<file path="src/rtl/divrem_arb_if.sv">
// Divider-side bus of the divrem arbiter.
// The arbiter holds the master modport: it drives go/num/den and observes
// ready/error/quot/rem. The divider instance holds the slave modport.
interface divrem_arb_if #(
    parameter int WIDTH = 16
);
    logic             div_go;
    logic [WIDTH-1:0] div_num;
    logic [WIDTH-1:0] div_den;
    logic             div_ready;
    logic             div_error;
    logic [WIDTH-1:0] div_quot;
    logic [WIDTH-1:0] div_rem;

    modport master (
        output div_go,
        output div_num,
        output div_den,
        input  div_ready,
        input  div_error,
        input  div_quot,
        input  div_rem
    );

    modport slave (
        input  div_go,
        input  div_num,
        input  div_den,
        output div_ready,
        output div_error,
        output div_quot,
        output div_rem
    );
endinterface

</file>
<file path="src/rtl/divrem_arb.sv">
// Round-robin scheduler sharing one divrem divider between NREQ requesters.
// A winner's operands are latched and held on the divider bus for the whole
// transaction, so requesters may change their inputs as soon as gnt is seen.
// Results come back with a one-cycle done pulse and then hold until the next
// completion. Only one division is ever outstanding.
module divrem_arb #(
    parameter int NREQ      = 4,
    parameter int WIDTH_LOG = 4
) (
    input  logic                                clk,
    input  logic                                rst_n,
    input  logic [NREQ-1:0]                     req,
    input  logic [NREQ*(1 << WIDTH_LOG)-1:0]    num,
    input  logic [NREQ*(1 << WIDTH_LOG)-1:0]    den,
    output logic [NREQ-1:0]                     gnt,
    output logic [NREQ-1:0]                     done,
    output logic [(1 << WIDTH_LOG)-1:0]         res_quot,
    output logic [(1 << WIDTH_LOG)-1:0]         res_rem,
    output logic                                res_error,
    output logic                                busy,
    divrem_arb_if.master                        div
);

    localparam int WIDTH = 1 << WIDTH_LOG;
    localparam int IW    = (NREQ > 1) ? $clog2(NREQ) : 1;
    localparam logic [NREQ-1:0] ONE_HOT0 = {{(NREQ-1){1'b0}}, 1'b1};
    localparam logic [IW-1:0]   LAST_RST = IW'(NREQ - 1);

    typedef enum logic [1:0] {
        ST_IDLE,
        ST_ISSUE,
        ST_WAIT
    } state_t;

    state_t           state;
    state_t           state_next;
    logic [IW-1:0]    last;
    logic [IW-1:0]    owner;
    logic [IW-1:0]    win_idx;
    logic [IW-1:0]    cand;
    logic             win_found;
    logic             start_txn;
    logic             finish_txn;
    logic [WIDTH-1:0] num_arr [NREQ];
    logic [WIDTH-1:0] den_arr [NREQ];

    // Unpack the per-requester operand slices so they can be picked by index.
    genvar g;
    generate
        for (g = 0; g < NREQ; g++) begin : g_unpack
            assign num_arr[g] = num[g*WIDTH +: WIDTH];
            assign den_arr[g] = den[g*WIDTH +: WIDTH];
        end
    endgenerate

    // Round-robin pick: scan downward so the nearest requester after 'last' wins.
    always_comb begin
        win_found = 1'b0;
        win_idx   = last;
        cand      = '0;
        for (int k = NREQ; k >= 1; k--) begin
            cand = IW'((int'(last) + k) % NREQ);
            if (req[cand]) begin
                win_found = 1'b1;
                win_idx   = cand;
            end
        end
    end

    // State register; reset abandons any transaction in flight.
    always_ff @(posedge clk or negedge rst_n) begin
        if (!rst_n) begin
            state <= ST_IDLE;
        end else begin
            state <= state_next;
        end
    end

    // Next state plus the start/finish strobes that steer the datapath.
    always_comb begin
        state_next = state;
        start_txn  = 1'b0;
        finish_txn = 1'b0;
        case (state)
            ST_IDLE: begin
                // A divider still busy from before an arbiter-only reset
                // keeps ready low, so it is never handed a second go.
                if (win_found && div.div_ready) begin
                    start_txn  = 1'b1;
                    state_next = ST_ISSUE;
                end
            end
            ST_ISSUE: begin
                state_next = ST_WAIT;
            end
            ST_WAIT: begin
                if (div.div_ready) begin
                    finish_txn = 1'b1;
                    state_next = ST_IDLE;
                end
            end
            default: begin
                state_next = ST_IDLE;
            end
        endcase
    end

    assign div.div_go = (state == ST_ISSUE);
    assign busy       = (state != ST_IDLE);

    // Operand latch, grant/done pulses and result capture.
    always_ff @(posedge clk or negedge rst_n) begin
        if (!rst_n) begin
            last        <= LAST_RST;
            owner       <= '0;
            gnt         <= '0;
            done        <= '0;
            res_quot    <= '0;
            res_rem     <= '0;
            res_error   <= 1'b0;
            div.div_num <= '0;
            div.div_den <= '0;
        end else begin
            gnt  <= '0;
            done <= '0;
            if (start_txn) begin
                div.div_num <= num_arr[win_idx];
                div.div_den <= den_arr[win_idx];
                owner       <= win_idx;
                last        <= win_idx;
                gnt         <= ONE_HOT0 << win_idx;
            end
            if (finish_txn) begin
                done      <= ONE_HOT0 << owner;
                res_error <= div.div_error;
                // The divider's quot/rem are meaningless on divide-by-zero.
                res_quot  <= div.div_error ? '0 : div.div_quot;
                res_rem   <= div.div_error ? '0 : div.div_rem;
            end
        end
    end

endmodule

</file>
<file path="src/flat_wrapper.sv">
// flat-port wrapper written by rule: the top's interface ports become plain ports
module divrem_arb_flat 
#(
    parameter int NREQ      = 4,
    parameter int WIDTH_LOG = 4
)
  (clk, rst_n, req, num, den, gnt, done, res_quot, res_rem, res_error, busy, div_div_go, div_div_num, div_div_den, div_div_ready, div_div_error, div_div_quot, div_div_rem);
  divrem_arb_if #(.WIDTH((1 << WIDTH_LOG))) div_i ();
  input  logic clk;
  input  logic rst_n;
  input  logic [NREQ-1:0] req;
  input  logic [NREQ*(1 << WIDTH_LOG)-1:0] num;
  input  logic [NREQ*(1 << WIDTH_LOG)-1:0] den;
  output logic [NREQ-1:0] gnt;
  output logic [NREQ-1:0] done;
  output logic [(1 << WIDTH_LOG)-1:0] res_quot;
  output logic [(1 << WIDTH_LOG)-1:0] res_rem;
  output logic res_error;
  output logic busy;
  output wire logic [$bits(div_i.div_go)-1:0] div_div_go;
  output wire logic [$bits(div_i.div_num)-1:0] div_div_num;
  output wire logic [$bits(div_i.div_den)-1:0] div_div_den;
  input wire logic [$bits(div_i.div_ready)-1:0] div_div_ready;
  input wire logic [$bits(div_i.div_error)-1:0] div_div_error;
  input wire logic [$bits(div_i.div_quot)-1:0] div_div_quot;
  input wire logic [$bits(div_i.div_rem)-1:0] div_div_rem;
  assign div_div_go = div_i.div_go;
  assign div_div_num = div_i.div_num;
  assign div_div_den = div_i.div_den;
  assign div_i.div_ready = div_div_ready;
  assign div_i.div_error = div_div_error;
  assign div_i.div_quot = div_div_quot;
  assign div_i.div_rem = div_div_rem;
  divrem_arb #(.NREQ(NREQ), .WIDTH_LOG(WIDTH_LOG)) u_core (.clk(clk), .rst_n(rst_n), .req(req), .num(num), .den(den), .gnt(gnt), .done(done), .res_quot(res_quot), .res_rem(res_rem), .res_error(res_error), .busy(busy), .div(div_i));
endmodule
</file>
<file path="config.mk">
export PLATFORM = asap7
export DESIGN_NAME = divrem_arb_flat
export DESIGN_NICKNAME = d
export VERILOG_FILES = /design/src/rtl/divrem_arb_if.sv /design/src/rtl/divrem_arb.sv /design/src/flat_wrapper.sv
export SDC_FILE = /design/constraint.sdc
export NUM_CORES = 1
export LEC_CHECK = 0
export ABC_AREA = 0
export BUFFER_PORTS_ARGS = -buffer_cell BUFx2_ASAP7_75t_R
export CORE_MARGIN = 1
export CORE_UTILIZATION = 35
export CORNER = TC
export CTS_BUF_LIST = BUFx16f_ASAP7_75t_R
export CTS_CLUSTER_SIZE = 14
export DETAILED_ROUTE_END_ITERATION = 6
export GPL_TIMING_DRIVEN = 1
export SYNTH_ARGS = -nofsm -noshare
export SYNTH_HDL_FRONTEND = slang
export SYNTH_SLANG_ARGS = --single-unit
export TNS_END_PERCENT = 5
</file>
<file path="constraint.sdc">
# times in ps, capacitances in fF
create_clock -name clk -period 450 [get_ports clk]
set_input_delay 112.5 -clock clk [delete_from_list [all_inputs] [get_ports clk]]
set_output_delay 112.5 -clock clk [all_outputs]
set_load 0.5 [all_outputs]
</file>
# Word level (Yosys, flattened, before mapping)
# Index checks and enable logic that the tools add are counted.
# totals
wordCells	63
in_bits	168
ff_bits	79
# classes
n_lt_le_gt_ge	5
n_addsub	4
bitwise	1
n_eq_ne	4
reduce_logical	4
shift	2
mux	33
# ops
op	n
$mux W16	6
$bmux W16 S2	2
$lt A2 B3 Y1 const B	4
$mux W1	12
$mux W2	6
$bmux W1 S2	4
$mux W4	2
$shl A1 B2 Y4 const A	2
$pmux W2 S3	1
$add A2 B1 Y2 const B	2
$add A2 B2 Y2 const B	2
$ge A3 B3 Y1 const B	1
$not A2 Y3	1
$eq A2 B1 Y1 const B	1
$eq A2 B2 Y1 const B	1
$logic_not A2 Y1	1
$ne A2 B1 Y1 const B	1
$ne A2 B2 Y1 const B	1
$reduce_and A2 Y1	1
$reduce_bool A2 Y1	1
$logic_and A1 B1 Y1	1

# Logic depth before layout (Yosys ltp)
# depth
word_depth	11
depth_mapped	8

# Worst setup path after synthesis
# No wires, ideal clock.
# synth_path
path_type	input -> register
from	in req[1]
to	reg, netlist name u_core.div.div_den[12]
path_stages	8
setup_time_ps	21.3
path_slack_ps	135.5
arrival_ps	293.2
path_cell_list	NAND2x1 OA211x2 OAI21x1 BUFx3 BUFx2 AND2x2 OA21x2 AO221x1
# synth_via
elab_chain_cells	10
# synth_lines
element	line_no	source
start: declaration	flat_wrapper.sv:11	input logic [NREQ-1:0] req;
$bmux W1 S2	divrem_arb.sv:63	if (req[cand]) begin
$mux W1 (implied by the code)	divrem_arb.sv:63	
$mux W2 (4 in series)	divrem_arb.sv:63	
$not A2 Y3 (implied by the code)	divrem_arb.sv:128	div.div_den <= den_arr[win_idx];
$bmux W16 S2	divrem_arb.sv:128	
$mux W16 (implied by the code) (2 in series)	divrem_arb.sv:128	
# Parallel ways exist; a longest one is shown, timed or not. The select of a mux whose other input is x is not followed.
# A chain may end at the register's enable or synchronous reset.

# Final worst setup path
# layout_path
from	reg u_core.last[0]
to	reg, netlist name u_core.div.div_den[10]
# layout_via
elab_chain_cells	11
# layout_lines
element	line_no	source
start: declaration	divrem_arb.sv:37	logic [IW-1:0] last;
start signal: assignment	divrem_arb.sv:130	last <= win_idx;
$add A2 B1 Y2	divrem_arb.sv:62	cand = IW'((int'(last) + k) % NREQ);
$bmux W1 S2	divrem_arb.sv:63	
$mux W1 (implied by the code)	divrem_arb.sv:63	
$mux W2 (4 in series)	divrem_arb.sv:63	
$not A2 Y3 (implied by the code)	divrem_arb.sv:128	
$bmux W16 S2	divrem_arb.sv:128	
$mux W16 (implied by the code) (2 in series)	divrem_arb.sv:128	
# Parallel ways exist; a longest one is shown, timed or not. The select of a mux whose other input is x is not followed.

==> metrics <==
CTS Buffer Depth=2; reg2reg setup slack=127 ps; post-synthesis cell type count=24; WL per Instance=1.95 um; Top Ports=between 200 and 250; CTS tree=done; Reg area=29.9 um^2; Core Util, Final=0.496; Syn Std Cell Area=roughly 65 um^2; fillers=about 1,000; delay-heaviest family, CP=compound AO/OA/AOI/OAI gates; Max-slew headroom=0.241; Port Buffer Count=242; area leader, netlist=DFFASRHQNx1; multi-input logic area=28.4 um^2; most common cell after layout, fill and taps aside=BUFx2; # DRC=0; All-Layer GR Usage=0.0879; P&R area growth vs syn=39.6%; Worst Hold Launch=u_core.owner[1]; Num CTS Buffers=9; Root Driver=BUFx16f; initial core utilization=0.355; reg2reg end=u_core.div.div_den[10]; DRT iter0 DRCs=108; min-delay worst type=reg2reg; crit share post-route=0.717; Pre-antenna DRT Iters=4; CP required=477 ps; NumNets Final=963; share of layout cells above drive strength 1=0.505; Seq cells post-synth=79; worst slew pin tran=between 200 and 250 ps; hold endpoint=u_core.owner[1]; endpoints failing setup=0; Max stage delay on crit path=81 ps; Worst Skew=between 3 and 4 ps; share of the synthesized area in the top cell type=0.461; M2 WL=652 um; Fmax=3.10 GHz; Die W=15.6 um; Final Slew Violations=0; crit-path cells=NAND2x1 > OA211x2 > OA21x2 > BUFx6f > AND2x2 > OA21x2 > AO221x1; Final GP Congestion=between 0.5 and 0.6; wire length on M4=253 um; Max stage delay cell, worst path=DFFASRHQNx1; register area share after synthesis=0.461; Worst setup EP type=flop; peak supply drop=around 3.1 mV; ANT cells=0; GRT overflow=0; DR WL M3=just over 700 um; Num Clock Sinks=79; chip height=15.6 um; Die ar.=244 um^2; PwrDens=12,700 nW/um^2; unrepaired setup endpoints after global routing=no; Max-Cap Viols=0; Detailed Route WL=around 1.8 mm; Yosys warnings=1; CP Data Arrival Time=350 ps; Reg2Reg Depth=7; clock slew at reported path FFs=approximately 11 ps; largest net degree at the start of global routing=50; Worst Path Class, Setup=reg2reg; Mapped Cells=490; Fin Hold WS=67.8 ps; CP most frequent cell=OA21x2; Post-CTS Hold Fix Bufs=0; post-cts repair resize count=0; Final Hold Viols=0; pre-CTS WS=between 80 and 90 ps; worst path bufs/invs=1; Reg-to-Reg Start=u_core.last[0]; Area contributors post-synth=DFFASRHQNx1 46%, AND2x2 13%, AO21x1 8.9%; post-route worst setup slack=127 ps; htree depth=3; status=completed; worst skew pair latency=48 ps; syn avg cell area=0.133 um^2; Tmin final=323 ps; most frequent cells in the layout=242 x BUFx2, 100 x AND2x2, 84 x INVx1; first-pass GRT wire length=2.74 mm; Leak=between 60 and 70 nW; Rows=50; Inst Count DP=884; vias in the first global route=between 5,000 and 6,000; hold-critical path depth=1; core area=183 um^2; postcts setup bufs=0; HPWL Detailed=1.36 mm; Vias=between 5,000 and 6,000; TNS Setup=0 ps; average vias per placed instance=between 6 and 7; Crit Path Max Fanout=29; fin cells=900; type of origin of the critical path=flop; post-route ant nets=0
[per-layer routing]
metal	part of all wire	up-vias	GRT usage
M6	0	0	0
M7	0	-	0
M4	0.14	126	0.0510
M5	0.073	0	0.0462
M1	-	2142	-
M2	0.37	2860	0.188
M3	0.41	373	0.153
[power by group]
| group | leakage (nW) | switching, mW | internal, mW | total (mW) |
|---|---|---|---|---|
| sequential | 12.8 | 0.0342 | 0.315 | 0.349 |
| clock | 5.26 | 0.0936 | 0.144 | 0.238 |
| combinational | 49.1 | 0.260 | 0.302 | 0.562 |
| total | 67.1 | 0.387 | 0.762 | 1.15 |
[how the worst max path moves through the flow]
stage | startpoint | to | slack (ps) | depth (start not counted)
after floorplan | req[1] | u_core.div.div_den[12] | 135 | 8
after global placement | req[1] | u_core.div.div_den[9] | 94 | 8
after detailed placement | req[1] | u_core.div.div_den[6] | 89 | 8
after CTS | u_core.last[0] | u_core.div.div_den[14] | 134 | 7
after global routing | u_core.last[0] | u_core.div.div_den[10] | 119 | 7
final | u_core.last[0] | u_core.div.div_den[10] | 127 | 7
[synthesized netlist by cell type (all sizes together)]
master	instances
OR4	1
BUF	33
OA211	2
OAI21	1
INV	85
NAND2	3
AO21	66
AO221	32
DFFASRHQN	79
AO22	1
TIEHI	1
OA21	33
AND3	42
OR2	1
OR3	3
AND2	101
AOI21	5
AOI221	1
[registers in the layout, summed over array words and instances, names as in the netlist]
register / cells
u_core.div.div_den: 16
u_core.div.div_num: 16
u_core.res_quot: 16
u_core.res_rem: 16
u_core.done: 4
u_core.gnt: 4
u_core.last: 2
u_core.owner: 2
u_core.state: 2
u_core.res_error: 1
[through the flow]
stage               instance area, um^2  total power, mW
floorplan                          68.4            0.772
global placement                   87.0            0.914
detailed placement                 87.0            0.921
CTS                                90.7             1.16
global route                       90.7             1.20
finish                             90.7             1.15
[logic make-up (layout without fill, tap and decap cells)]
kind of cell    after synthesis  in the layout  share of synthesized area
simple gates                151            151                      0.205
compound gates              141            141                      0.232
buf+inv                     118            350                      0.101
flops                        79             79                      0.461
other cells                   1             79                   0.000673
[cell type report]
cell class,count,area share
tap,100,0.0321
multi-input combinational,292,0.313
tie,79,0.0381
clock buffer,9,0.0318
inverter,85,0.0415
clock inverter,7,0.00868
sequential,79,0.330
timing repair buffer,249,0.204
Note: power is estimated with default switching activity, not from simulation.
